Note: the PDK is modified. The flow below ran on ASAP7 with modified .lib files, in which the cells' delays, pin capacitances and power were randomly rescaled. The results are therefore not those of the original ASAP7. The other PDK files (.lef, .gds, wire RC) are unchanged.

## src/rtl/matriz_pkg.sv

```systemverilog
// Shared constants, FSM state type and size-code helper for the matrix loader.
package matriz_pkg;

    localparam int unsigned LARGURA_ELEM   = 8;
    localparam int unsigned N_MAX          = 5;
    localparam int unsigned LARGURA_MATRIZ = N_MAX * N_MAX * LARGURA_ELEM;

    localparam logic [1:0] TAM_2X2 = 2'b00;
    localparam logic [1:0] TAM_3X3 = 2'b01;
    localparam logic [1:0] TAM_4X4 = 2'b10;
    localparam logic [1:0] TAM_5X5 = 2'b11;

    typedef enum logic [1:0] {
        OCIOSO,
        CARREGANDO,
        PRONTO
    } estado_t;

    function automatic logic [4:0] total_elem(input logic [1:0] tamanho);
        logic [4:0] t;
        case (tamanho)
            TAM_2X2: t = 5'd4;
            TAM_3X3: t = 5'd9;
            TAM_4X4: t = 5'd16;
            default: t = 5'd25;
        endcase
        return t;
    endfunction

endpackage

```

## src/rtl/matriz_carregador.sv

```systemverilog
// Packs a row-major byte stream of signed elements into the matrix bus consumed
// by determinante, and holds it behind a valid/ready handshake.
module matriz_carregador
    import matriz_pkg::*;
#(
    parameter int unsigned LARGURA_ELEM = matriz_pkg::LARGURA_ELEM,
    parameter int unsigned N_MAX        = matriz_pkg::N_MAX
) (
    input  logic                                   clk,
    input  logic                                   rst_n,
    input  logic                                   inicio,
    input  logic [1:0]                             tamanho,
    input  logic                                   abortar,
    input  logic [LARGURA_ELEM-1:0]                dado,
    input  logic                                   dado_valid,
    output logic                                   dado_ready,
    output logic [N_MAX*N_MAX*LARGURA_ELEM-1:0]    matriz,
    output logic [1:0]                             sinalizador,
    output logic                                   saida_valid,
    input  logic                                   saida_ready,
    output logic                                   erro,
    output logic [4:0]                             contagem
);

    localparam int unsigned LM = N_MAX * N_MAX * LARGURA_ELEM;

    estado_t         estado_q, estado_d;
    logic [LM-1:0]   matriz_q, matriz_d;
    logic [1:0]      sinal_q, sinal_d;
    logic [4:0]      cont_q, cont_d;
    logic            erro_q, erro_d;

    always_ff @(posedge clk or negedge rst_n) begin
        if (!rst_n) begin
            estado_q <= OCIOSO;
            matriz_q <= '0;
            sinal_q  <= '0;
            cont_q   <= '0;
            erro_q   <= 1'b0;
        end else begin
            estado_q <= estado_d;
            matriz_q <= matriz_d;
            sinal_q  <= sinal_d;
            cont_q   <= cont_d;
            erro_q   <= erro_d;
        end
    end

    // Abort dominates; a start is only honoured in OCIOSO or when PRONTO hands off.
    always_comb begin
        estado_d = estado_q;
        matriz_d = matriz_q;
        sinal_d  = sinal_q;
        cont_d   = cont_q;
        erro_d   = 1'b0;
        if (abortar) begin
            estado_d = OCIOSO;
            matriz_d = '0;
            sinal_d  = '0;
            cont_d   = '0;
        end else begin
            case (estado_q)
                OCIOSO: begin
                    if (inicio) begin
                        estado_d = CARREGANDO;
                        sinal_d  = tamanho;
                        matriz_d = '0;
                        cont_d   = '0;
                    end
                end
                CARREGANDO: begin
                    if (inicio) erro_d = 1'b1;
                    if (dado_valid) begin
                        matriz_d = {matriz_q[LM-LARGURA_ELEM-1:0], dado};
                        cont_d   = cont_q + 5'd1;
                        if (cont_q == total_elem(sinal_q) - 5'd1) estado_d = PRONTO;
                    end
                end
                PRONTO: begin
                    if (saida_ready) begin
                        if (inicio) begin
                            estado_d = CARREGANDO;
                            sinal_d  = tamanho;
                            matriz_d = '0;
                            cont_d   = '0;
                        end else begin
                            estado_d = OCIOSO;
                        end
                    end else if (inicio) begin
                        erro_d = 1'b1;
                    end
                end
                default: estado_d = OCIOSO;
            endcase
        end
    end

    always_comb begin
        dado_ready  = (estado_q == CARREGANDO);
        saida_valid = (estado_q == PRONTO);
    end

    assign matriz      = matriz_q;
    assign sinalizador = sinal_q;
    assign contagem    = cont_q;
    assign erro        = erro_q;

endmodule
```

## config.mk

```make
export PLATFORM = asap7
export DESIGN_NAME = matriz_carregador
export DESIGN_NICKNAME = d
export VERILOG_FILES = /design/src/rtl/matriz_pkg.sv /design/src/rtl/matriz_carregador.sv
export SDC_FILE = /design/constraint.sdc
export NUM_CORES = 1
export LEC_CHECK = 0
export BC_NLDM_LIB_FILES = /design/modified/asap7sc7p5t_AO_RVT_FF_nldm_211120.lib /design/modified/asap7sc7p5t_INVBUF_RVT_FF_nldm_220122.lib /design/modified/asap7sc7p5t_OA_RVT_FF_nldm_211120.lib /design/modified/asap7sc7p5t_SIMPLE_RVT_FF_nldm_211120.lib /design/modified/asap7sc7p5t_SEQ_RVT_FF_nldm_220123.lib
export BUFFER_PORTS_ARGS = -buffer_cell BUFx3_ASAP7_75t_R
export CORE_MARGIN = 3
export CORE_UTILIZATION = 56
export CORNER = BC
export DETAILED_ROUTE_END_ITERATION = 16
export HOLD_SLACK_MARGIN = 12.0
export PLACE_DENSITY = 0.85
export SKIP_CTS_REPAIR_TIMING = 1
export SLEW_MARGIN = 20
export SYNTH_ARGS = -nofsm -noshare
export SYNTH_HDL_FRONTEND = slang
export SYNTH_SLANG_ARGS = --single-unit
```

## constraint.sdc

```tcl
# times in ps, capacitances in fF
create_clock -name clk -period 180 [get_ports clk]
set_input_delay 0 -clock clk [delete_from_list [all_inputs] [get_ports clk]]
set_output_delay 0 -clock clk [all_outputs]
set_load 0.5 [all_outputs]
```

## asap7_excerpts/config.mk

```make
# Excerpt of asap7/config.mk
# The design's config.mk overrides what is set with ?=.
export DONT_USE_CELLS          = *x1p*_ASAP7* *xp*_ASAP7*
export DONT_USE_CELLS          += SDF* ICG*
export MIN_ROUTING_LAYER       ?= M2
export MIN_CLK_ROUTING_LAYER   ?= M4
export MAX_ROUTING_LAYER       ?= M7
```

## asap7_excerpts/tech.lef

```lef
# Excerpt of asap7/lef/asap7_tech_1x_201209.lef
LAYER M1
  TYPE ROUTING ;
  DIRECTION VERTICAL ;
  PITCH 0.036 ;
  WIDTH 0.018 ;
END M1
LAYER M2
  TYPE ROUTING ;
  DIRECTION HORIZONTAL ;
  WIDTH 0.018 ;
  PITCH 0.045 0.036 ;
END M2
LAYER M3
  TYPE ROUTING ;
  DIRECTION VERTICAL ;
  PITCH 0.036 ;
  WIDTH 0.018 ;
END M3
LAYER M4
  TYPE ROUTING ;
  DIRECTION HORIZONTAL ;
  PITCH 0.048 ;
  WIDTH 0.024 ;
END M4
LAYER M5
  TYPE ROUTING ;
  DIRECTION VERTICAL ;
  PITCH 0.048 ;
  WIDTH 0.024 ;
END M5
LAYER M6
  TYPE ROUTING ;
  DIRECTION HORIZONTAL ;
  PITCH 0.064 ;
  WIDTH 0.032 ;
END M6
LAYER M7
  TYPE ROUTING ;
  DIRECTION VERTICAL ;
  PITCH 0.064 ;
  WIDTH 0.032 ;
  TYPE ROUTING ;
  DIRECTION VERTICAL ;
END M7
# Excerpt of asap7/lef/asap7sc7p5t_28_R_1x_220121a.lef
SITE asap7sc7p5t
  CLASS CORE ;
  SIZE 0.054 BY 0.270 ;
END asap7sc7p5t
```

## asap7_excerpts/setRC.tcl

```tcl
# Excerpt of asap7/setRC.tcl
# kohm/um and fF/um, for estimates until the routed wires are extracted.
set_layer_rc -layer M2 -resistance 4.62311E-02 -capacitance 1.84542E-01
set_layer_rc -layer M3 -resistance 3.63251E-02 -capacitance 1.53955E-01
set_layer_rc -layer M4 -resistance 2.03083E-02 -capacitance 1.89434E-01
set_layer_rc -layer M5 -resistance 1.93005E-02 -capacitance 1.71593E-01
set_layer_rc -layer M6 -resistance 1.18619E-02 -capacitance 1.76146E-01
set_layer_rc -layer M7 -resistance 1.25311E-02 -capacitance 1.47030E-01
set_wire_rc -signal -resistance 3.23151E-02 -capacitance 1.73323E-01
set_wire_rc -clock -resistance 5.13971E-02 -capacitance 1.44549E-01
```

## asap7_excerpts/modified/cells.lib

```liberty
/* modified .lib (not the original values) */
/* An excerpt, not the whole library; the values are the modified ones that the flow read. Cells:
   for some kinds of gate, the type with the most instances after synthesis. It also covers part of
   the worst setup path after synthesis. Some of that path's arcs have their delay table, with only
   the index points near the path's slews and loads. Of an arc's conditions, only those that set its
   delay on the path are kept. Further tables are examples, with their first few index points only.
   All files have the units and conditions of the first. Other cells, attributes and tables are
   omitted. */
/* /design/modified/asap7sc7p5t_AO_RVT_FF_nldm_211120.lib (modified) */
library (asap7sc7p5t_AO_RVT_FF_nldm_211120) {
  delay_model : table_lookup;
  capacitive_load_unit (1,ff);
  leakage_power_unit : "1pW";
  time_unit : "1ps";
  voltage_unit : "1V";
  nom_voltage : 0.77;
  lu_table_template (delay_template_7x7_x1) {
    variable_1 : input_net_transition;
    variable_2 : total_output_net_capacitance;
  }
  cell (AO21x1_ASAP7_75t_R) {
    area : 0.08748;
    leakage_power () {
      value : 69.7128;
    }
    pin (Y) {
      direction : output;
      function : "(A1 * A2) + (B)";
      max_capacitance : 46.08;
    }
    pin (A1) {
      direction : input;
      capacitance : 0.508407;
      rise_capacitance : 0.508407;
      fall_capacitance : 0.50151;
    }
    pin (A2) {
      direction : input;
      capacitance : 0.520022;
      rise_capacitance : 0.520022;
      fall_capacitance : 0.519881;
    }
    pin (B) {
      direction : input;
      capacitance : 0.52026;
      rise_capacitance : 0.513991;
      fall_capacitance : 0.52026;
    }
  }
  cell (AOI221x1_ASAP7_75t_R) {
    area : 0.20412;
    pin (Y) {
      direction : output;
      function : "(!A1 * !B1 * !C) + (!A1 * !B2 * !C) + (!A2 * !B1 * !C) + (!A2 * !B2 * !C)";
      max_capacitance : 46.08;
      timing () {
        related_pin : "B1";
        timing_sense : negative_unate;
        timing_type : combinational;
        when : "(A1 * !A2 * B2 * !C)";
        cell_fall (delay_template_7x7_x1) {
          index_1 ("5, 10, 20");
          index_2 ("1.44, 2.88, 5.76");
          values ( \
            "10.0929, 14.5436, 23.3182", \
            "11.1872, 15.6983, 24.5073", \
            "13.4206, 17.9029, 26.6501" \
          );
        }
      }
    }
    pin (A1) {
      direction : input;
      capacitance : 0.800044;
      rise_capacitance : 0.786054;
      fall_capacitance : 0.800044;
    }
    pin (A2) {
      direction : input;
      capacitance : 0.762361;
      rise_capacitance : 0.754178;
      fall_capacitance : 0.762361;
    }
    pin (B1) {
      direction : input;
      capacitance : 0.802008;
      rise_capacitance : 0.789225;
      fall_capacitance : 0.802008;
    }
    pin (B2) {
      direction : input;
      capacitance : 0.768502;
      rise_capacitance : 0.760917;
      fall_capacitance : 0.768502;
    }
    pin (C) {
      direction : input;
      capacitance : 0.78174;
      rise_capacitance : 0.78174;
      fall_capacitance : 0.780776;
    }
  }
}
/* /design/modified/asap7sc7p5t_INVBUF_RVT_FF_nldm_220122.lib (modified) */
library (asap7sc7p5t_INVBUF_RVT_FF_nldm_211120) {
  lu_table_template (delay_template_7x7_x1) {
    variable_1 : input_net_transition;
    variable_2 : total_output_net_capacitance;
  }
  cell (BUFx2_ASAP7_75t_R) {
    area : 0.0729;
    leakage_power () {
      value : 42.6195;
    }
    pin (Y) {
      direction : output;
      function : "A";
      max_capacitance : 92.16;
      timing () {
        related_pin : "A";
        timing_sense : positive_unate;
        timing_type : combinational;
        cell_fall (delay_template_7x7_x1) {
          index_1 ("10, 20, 40");
          index_2 ("5.76, 11.52");
          values ( \
            "14.9322, 19.8596", \
            "17.1595, 22.0569", \
            "20.7188, 25.6805" \
          );
        }
      }
    }
    pin (A) {
      direction : input;
      capacitance : 0.582812;
      rise_capacitance : 0.582812;
      fall_capacitance : 0.582473;
    }
  }
  cell (INVx1_ASAP7_75t_R) {
    area : 0.04374;
    leakage_power () {
      value : 14.6773;
    }
    pin (Y) {
      direction : output;
      function : "!A";
      max_capacitance : 46.08;
      timing () {
        related_pin : "A";
        timing_sense : negative_unate;
        timing_type : combinational;
        cell_rise (delay_template_7x7_x1) {
          index_1 ("20, 40");
          index_2 ("0.72, 1.44, 2.88, 5.76");
          values ( \
            "5.55926, 7.39494, 10.2876, 15.1539", \
            "7.41286, 9.84717, 13.722, 19.5895" \
          );
        }
      }
    }
    pin (A) {
      direction : input;
      capacitance : 0.656367;
      rise_capacitance : 0.656331;
      fall_capacitance : 0.656367;
    }
  }
}
/* /design/modified/asap7sc7p5t_OA_RVT_FF_nldm_211120.lib (modified) */
library (asap7sc7p5t_OA_RVT_FF_nldm_211120) {
  lu_table_template (delay_template_7x7_x1) {
    variable_1 : input_net_transition;
    variable_2 : total_output_net_capacitance;
  }
  power_lut_template (power_template_7x7_x1) {
    variable_1 : input_transition_time;
    variable_2 : total_output_net_capacitance;
  }
  cell (OAI21x1_ASAP7_75t_R) {
    area : 0.11664;
    leakage_power () {
      value : 52.1975;
    }
    pin (Y) {
      direction : output;
      function : "(!A1 * !A2) + (!B)";
      max_capacitance : 46.08;
      timing () {
        related_pin : "B";
        timing_sense : negative_unate;
        timing_type : combinational;
        when : "(!A1 * A2)";
        cell_rise (delay_template_7x7_x1) {
          index_1 ("5, 10, 20, 40");
          index_2 ("0.72, 1.44");
          values ( \
            "2.93494, 3.6037", \
            "3.75073, 4.60037", \
            "4.88099, 6.03664", \
            "6.41523, 7.98674" \
          );
        }
      }
      internal_power () {
        related_pin : "B";
        when : "(!A1 * A2)";
        rise_power (power_template_7x7_x1) {
          index_1 ("5, 10");
          index_2 ("0.72, 1.44");
          values ( \
            "0.268999, 0.2742", \
            "0.262767, 0.265906" \
          );
        }
      }
    }
    pin (A1) {
      direction : input;
      capacitance : 1.04094;
      rise_capacitance : 1.04094;
      fall_capacitance : 1.02893;
    }
    pin (A2) {
      direction : input;
      capacitance : 0.906293;
      rise_capacitance : 0.905192;
      fall_capacitance : 0.906293;
    }
    pin (B) {
      direction : input;
      capacitance : 1.15827;
      rise_capacitance : 1.15775;
      fall_capacitance : 1.15827;
    }
  }
}
/* /design/modified/asap7sc7p5t_SIMPLE_RVT_FF_nldm_211120.lib (modified) */
library (asap7sc7p5t_SIMPLE_RVT_FF_nldm_250407) {
  lu_table_template (delay_template_7x7) {
    variable_1 : input_net_transition;
    variable_2 : total_output_net_capacitance;
  }
  power_lut_template (power_template_7x7) {
    variable_1 : input_transition_time;
    variable_2 : total_output_net_capacitance;
  }
  cell (AND3x1_ASAP7_75t_R) {
    area : 0.08748;
    cell_leakage_power : 27.7274;
    leakage_power () {
      value : 27.7274;
    }
    pin (Y) {
      direction : output;
      function : "(A * B * C)";
      max_capacitance : 46.08;
      timing () {
        related_pin : "A";
        timing_sense : positive_unate;
        timing_type : combinational;
        cell_rise (delay_template_7x7) {
          index_1 ("5, 10");
          index_2 ("0.72, 1.44");
          values ( \
            "9.4603, 10.9978", \
            "10.2145, 11.7435" \
          );
        }
      }
    }
    pin (A) {
      direction : input;
      capacitance : 0.607589;
      rise_capacitance : 0.606752;
      fall_capacitance : 0.607589;
    }
    pin (B) {
      direction : input;
      capacitance : 0.569576;
      rise_capacitance : 0.569576;
      fall_capacitance : 0.559187;
    }
    pin (C) {
      direction : input;
      capacitance : 0.600238;
      rise_capacitance : 0.600238;
      fall_capacitance : 0.589135;
    }
  }
  cell (NAND2x1_ASAP7_75t_R) {
    area : 0.08748;
    cell_leakage_power : 40.1625;
    leakage_power () {
      value : 40.1625;
    }
    pin (Y) {
      direction : output;
      function : "(!A) + (!B)";
      max_capacitance : 46.08;
      timing () {
        related_pin : "A";
        timing_sense : negative_unate;
        timing_type : combinational;
        cell_rise (delay_template_7x7) {
          index_1 ("5, 10, 20");
          index_2 ("0.72, 1.44, 2.88");
          values ( \
            "7.67739, 9.65963, 13.5128", \
            "9.30004, 11.2941, 15.1735", \
            "12.1714, 14.544, 18.5764" \
          );
        }
      }
    }
    pin (A) {
      direction : input;
      capacitance : 1.12214;
      rise_capacitance : 1.12214;
      fall_capacitance : 1.08712;
    }
    pin (B) {
      direction : input;
      capacitance : 1.12377;
      rise_capacitance : 1.1221;
      fall_capacitance : 1.12377;
    }
  }
  cell (NOR2x1_ASAP7_75t_R) {
    area : 0.08748;
    cell_leakage_power : 37.6158;
    leakage_power () {
      value : 37.6158;
    }
    pin (Y) {
      direction : output;
      function : "(!A * !B)";
      max_capacitance : 46.08;
      timing () {
        related_pin : "A";
        timing_sense : negative_unate;
        timing_type : combinational;
        cell_rise (delay_template_7x7) {
          index_1 ("5, 10");
          index_2 ("0.72, 1.44, 2.88");
          values ( \
            "7.00172, 8.95111, 12.7639", \
            "8.25938, 10.271, 14.1028" \
          );
        }
      }
    }
    pin (A) {
      direction : input;
      capacitance : 0.795291;
      rise_capacitance : 0.768508;
      fall_capacitance : 0.795291;
    }
    pin (B) {
      direction : input;
      capacitance : 0.806059;
      rise_capacitance : 0.806059;
      fall_capacitance : 0.804628;
    }
  }
  cell (OR3x1_ASAP7_75t_R) {
    area : 0.08748;
    cell_leakage_power : 38.5876;
    leakage_power () {
      value : 38.5876;
    }
    pin (Y) {
      direction : output;
      function : "(A) + (B) + (C)";
      max_capacitance : 46.08;
      timing () {
        related_pin : "B";
        timing_sense : positive_unate;
        timing_type : combinational;
        cell_fall (delay_template_7x7) {
          index_1 ("10, 20, 40");
          index_2 ("0.72, 1.44, 2.88");
          values ( \
            "19.4638, 21.9193, 26.0023", \
            "21.5758, 24.0293, 28.121", \
            "24.948, 27.4822, 31.7079" \
          );
        }
      }
      internal_power () {
        related_pin : "C";
        rise_power (power_template_7x7) {
          index_1 ("5, 10");
          index_2 ("0.72, 1.44");
          values ( \
            "0.265143, 0.27382", \
            "0.258542, 0.265442" \
          );
        }
      }
    }
    pin (A) {
      direction : input;
      capacitance : 0.640621;
      rise_capacitance : 0.640621;
      fall_capacitance : 0.639418;
    }
    pin (B) {
      direction : input;
      capacitance : 0.600923;
      rise_capacitance : 0.589431;
      fall_capacitance : 0.600923;
    }
    pin (C) {
      direction : input;
      capacitance : 0.633343;
      rise_capacitance : 0.6205;
      fall_capacitance : 0.633343;
    }
  }
  cell (TIEHIx1_ASAP7_75t_R) {
    area : 0.04374;
    cell_leakage_power : 0.527556;
    leakage_power () {
      value : 0.527556;
    }
    pin (H) {
      direction : output;
      function : "1";
    }
  }
}
/* /design/modified/asap7sc7p5t_SEQ_RVT_FF_nldm_220123.lib (modified) */
library (asap7sc7p5t_SEQ_RVT_FF_nldm_220123) {
  lu_table_template (delay_template_7x7) {
    variable_1 : input_net_transition;
    variable_2 : total_output_net_capacitance;
  }
  power_lut_template (passive_power_template_7x1) {
    variable_1 : input_transition_time;
  }
  cell (DFFASRHQNx1_ASAP7_75t_R) {
    area : 0.37908;
    leakage_power () {
      value : 110.589;
    }
    pin (QN) {
      direction : output;
      function : "IQN";
      max_capacitance : 46.08;
      timing () {
        related_pin : "CLK";
        timing_sense : non_unate;
        timing_type : rising_edge;
        cell_fall (delay_template_7x7) {
          index_1 ("5, 10");
          index_2 ("2.88, 5.76, 11.52");
          values ( \
            "28.054, 33.8339, 43.1554", \
            "28.9767, 34.7549, 44.0761" \
          );
        }
      }
    }
    pin (CLK) {
      direction : input;
      capacitance : 0.49812;
      rise_capacitance : 0.49812;
      fall_capacitance : 0.497928;
      internal_power () {
        when : "(!D * !RESETN * !SETN * !QN)";
        rise_power (passive_power_template_7x1) {
          index_1 ("5, 10");
          values ( \
            "0.28098, 0.276914" \
          );
        }
      }
    }
    pin (D) {
      direction : input;
      capacitance : 0.617195;
      rise_capacitance : 0.617195;
      fall_capacitance : 0.614306;
    }
    pin (RESETN) {
      direction : input;
      capacitance : 0.79488;
      rise_capacitance : 0.79488;
      fall_capacitance : 0.7923;
    }
    pin (SETN) {
      direction : input;
      capacitance : 1.15282;
      rise_capacitance : 1.15049;
      fall_capacitance : 1.15282;
    }
    ff (IQN,IQNN) {
      clear : "!SETN";
      clocked_on : "CLK";
      next_state : "!D";
      preset : "!RESETN";
    }
  }
}
```

Results with the modified .lib:
Cells and area after synthesis, for the excerpt's cell types
{ "synth_cells_by_type": {"columns": ["lib_cell", "count", "total_area_um2"], "rows": [
  ["INVx1", 213, 9.317],
  ["DFFASRHQNx1", 210, 79.607],
  ["OAI21x1", 195, 22.745],
  ["OR3x1", 194, 16.971],
  ["BUFx2", 68, 4.957],
  ["AO21x1", 20, 1.750],
  ["AND3x1", 14, 1.225],
  ["NOR2x1", 4, 0.350],
  ["NAND2x1", 2, 0.175],
  ["AOI221x1", 1, 0.204],
  ["TIEHIx1", 1, 0.044],
  ["other types (13)", 24, 2.741],
  ["all cells", 946, 140.085]
]} }

Cell delays on the worst setup path before layout
Ideal clock, no wire load.
{ "synth_path_start": {"path_kind": "register to register", "launch_clk_at_ps": 0.0} }
{ "synth_path_arcs": {"columns": ["lib_cell", "arc", "edges", "in_slew_ps", "fanout", "output_load_fF", "arc_delay_ps", "t_out_ps"], "rows": [
  ["DFFASRHQNx1", "CLK->QN", "rise->fall", 0.0, 7, 4.35, 30.1, 30.1],
  ["INVx1", "A->Y", "fall->rise", 20.3, 5, 2.77, 10.1, 40.2],
  ["AO21x1", "A1->Y", "rise->rise", 13.3, 2, 1.26, 11.7, 51.9],
  ["AOI221x1", "B1->Y", "rise->fall", 8.3, 7, 4.08, 19.0, 70.8],
  ["BUFx2", "A->Y", "fall->fall", 36.1, 10, 5.82, 20.1, 90.9],
  ["BUFx2", "A->Y", "fall->fall", 12.9, 10, 6.01, 15.8, 106.7],
  ["OR3x1", "B->Y", "fall->fall", 12.7, 1, 1.16, 21.5, 128.2],
  ["OAI21x1", "B->Y", "fall->rise", 10.3, 1, 0.62, 3.7, 131.9]
]} }
{ "synth_path_end": {"arrival_time_ps": 131.9, "required_ps": 171.2, "path_slack_ps": 39.2} }

Results with the modified .lib:
==> results.sh <==
export IMPL_stdcell_area_um2=184
export IMPL_synth_ff_type="DFFASRHQNx1"
export IMPL_utilization_pct=75.8
export IMPL_multi_input_area_um2=46.2
export IMPL_coreArea_um2=243
export IMPL_dp_slack_ps=25.6
export IMPL_grt_ovfl_total=0
export IMPL_final_cell_mix="BUFx3 (237), INVx1 (213), DFFASRHQNx1 (210), TIEHIx1 (210), OAI21x1 (195)"
export IMPL_crit_slowest_cell="DFFASRHQNx1"
export IMPL_insertion_delay_ps=50
export IMPL_ys_seq_area_share_pct=56.8
export IMPL_min_period_ps=178
export IMPL_leakagePower_uw=0.0473
export IMPL_p_seq_share_pct=33.6
export IMPL_synth_cell_types=24
export IMPL_switching_share_pct=41.9
export IMPL_cp_max_fo=83
export IMPL_status="complete, no violations"
export IMPL_num_fill_cells=1118
export IMPL_syn_inst=946
export IMPL_die_y_um=21.8
export IMPL_synthAdderAreaFrac_pct=0
export IMPL_htree_levels=1
export IMPL_root_buffer="BUFx4"
export IMPL_yosysWarnings=1
export IMPL_synthArstFlopShare_pct=100
export IMPL_synth_compound_area_share_pct=18.5
export IMPL_hold_violations=0
export IMPL_worstPathArrival_ps=217
export IMPL_ctsLongestPathBuffers=3
export IMPL_synth_comb_area_leader="compound AO/OA/AOI/OAI gates"
export IMPL_seqCellArea_um2=79.6
export IMPL_hold_ws_ps=13.7
export IMPL_maxSlewViolCount=0
export IMPL_grt_pass1_vias=9212
export IMPL_slowest_delay_ps=33
export IMPL_fin_skew_ps=3.53
export IMPL_grt_usage_pct=8.61
export IMPL_wl_per_cell_um=2.38
export IMPL_clk_transition_reported_paths_ps=10
export IMPL_row_count=57
export IMPL_drive_gt1_share_pct=27.1
export IMPL_synth_seq_cells=210
export IMPL_grt_start_max_net_pins=84
export IMPL_pwr_share_clk_pct=45.5
export IMPL_setup_tns_ps=0
export IMPL_cts_inserted_buffers=24
export IMPL_worst_setup_path_start_kind="flop"
export IMPL_synth_xor_area_share_pct=0
export IMPL_die_w_um=21.8
export IMPL_place_hpwl_um=2670
export IMPL_yosysTopAreaCellShare_pct=56.8
export IMPL_crit_buf_inv=2
export IMPL_ant_nets=0
export IMPL_slew_headroom_pct=65.4
export IMPL_dr_first_iter_drc_count=303
export IMPL_powerDensity_nw_per_um2=13800
export IMPL_wl_um=3770
export IMPL_setup_viol=0
export IMPL_critPathTopFamily="compound AO/OA/AOI/OAI gates"
export IMPL_area_growth_pct=31.2
export IMPL_worst_pin_slew_ps=111
export IMPL_setup_slack_ps=2.48
export IMPL_placed_area_um2=171
export IMPL_period_share_pct=98.6
export IMPL_firstDrtPassIters=4
export IMPL_dieArea_um2=476
export IMPL_syn_area_um2=140
export IMPL_grt_pass1_wl_um=5370
export IMPL_mostFrequentLayoutCell="BUFx3"
export IMPL_dr_wl_m3_um=1900
export IMPL_route_vias_total=10900
export IMPL_p_int_uw=1480
export IMPL_cts_tree="built"
export IMPL_cp_end_kind="flop"
export IMPL_yosys_area_share_simple_pct=14.4
export IMPL_p_switching_uw=1070
export IMPL_synthTopCellsByArea="DFFASRHQNx1 (57%), OAI21x1 (16%), OR3x1 (12%)"
export IMPL_initial_core_util_pct=57.7
export IMPL_maxCapViolations=0
export IMPL_ios=226
export IMPL_diodes=0
export IMPL_io_buffers=225
export IMPL_worstPathCellList="INVx1, AO21x1, AOI221x1, BUFx24, OR3x1, OAI21x1"
export IMPL_gp_congestion=0.555
export IMPL_timing_fmax_ghz=5.63
export IMPL_wl_m2_um=1110
export IMPL_vias_per_cell=6.85
export IMPL_drc=0
export IMPL_synth_top_area_cell="DFFASRHQNx1"
export IMPL_hold_class="in -> async"
export IMPL_crit_required_ps=219
export IMPL_synth_area_per_cell_um2=0.148
export IMPL_crit_type="reg -> reg"
export IMPL_nNetsFinal=1471
export IMPL_ir_drop_uv=8970
export IMPL_pwr_share_comb_pct=20.9
export IMPL_dr_wl_m4_um=583
export IMPL_clock_sinks=210
[registers in the layout, summed over array words and instances (netlist names)]
name         flops
contagem         5
erro             1
estado_q         2
matriz         200
sinalizador      2
[Yosys cell counts (all sizes together) (2+ instances only)]
| library cell | instances |
|---|---|
| AND4 | 2 |
| DFFASRHQN | 210 |
| AO21 | 20 |
| OR5 | 2 |
| AND3 | 14 |
| NOR2 | 4 |
| OAI21 | 195 |
| AND2 | 5 |
| NAND2 | 2 |
| AO32 | 2 |
| OR3 | 194 |
| INV | 213 |
| BUF | 68 |
| OA21 | 4 |
| AND5 | 2 |
[stage by stage]
stage	instances	power, uW
3_5_place_dp	1455	1360
3_3_place_gp	1455	1350
6_report	1585	2550
2_1_floorplan	1155	1240
5_1_grt	1585	2630
4_1_cts	1497	2500
[cell families after synthesis]
kind of cell	Yosys count
and+or+nand+nor	228
buffers and inverters	281
AOI/OAI and AO/OA	226
other	1
DFF	210
[worst paths after layout]
kind                            slack [ps]                          to  cells past startpoint                    start
worst min register to register          22     matriz[192]$_DFFE_PN0P_                      1  matriz[192]$_DFFE_PN0P_
worst max register to register           2      matriz[95]$_DFFE_PN0P_                      6  estado_q[0]$_DFFE_PN0P_
worst max-delay path                     2      matriz[95]$_DFFE_PN0P_                      6  estado_q[0]$_DFFE_PN0P_
min in group clk                        15  sinalizador[0]$_DFFE_PN0P_                      8                  abortar
max in group asynchronous               89      matriz[57]$_DFFE_PN0P_                      9                    rst_n
worst min-delay path                    14     matriz[146]$_DFFE_PN0P_                      8                    rst_n
[power by group through the flow]
| stage | Clock (uW) | Combinational, uW | Sequential [uW] |
|---|---|---|---|
| 2_1_floorplan | 0 | 375 | 866 |
| 3_3_place_gp | 0 | 487 | 868 |
| 3_5_place_dp | 0 | 490 | 869 |
| 4_1_cts | 1160 | 491 | 854 |
| 5_1_grt | 1210 | 560 | 854 |
| 6_report | 1160 | 533 | 854 |
[worst min-delay path, stage by stage]
cell and delay, ps:
BUFx2 7, BUFx2 8, BUFx2 8, BUFx2 8, BUFx2 8, BUFx3 7
BUFx2 12, BUFx6f 14
[final cells by class]
| class | count | share of cell area, % |
|---|---|---|
| flip-flops and latches | 210 | 43.3 |
| clock inverters | 4 | 0.182 |
| inverters | 213 | 5.07 |
| well taps | 114 | 1.81 |
| tie cells | 210 | 5.00 |
| clock buffers | 38 | 3.23 |
| repair buffers | 342 | 16.3 |
| multi-input cells | 454 | 25.1 |
[routing by layer]
layer  track usage [%]  vias up  part of all wire, %
M7                   0        -                    0
M2                17.8     5916                   29
M3                17.1      948                   50
M6                   0        0                0.080
M1                   -     3843                    -
M5                2.51        2                  4.6
M4                4.86      152                   15
Note: power is estimated with default switching activity, not from simulation.
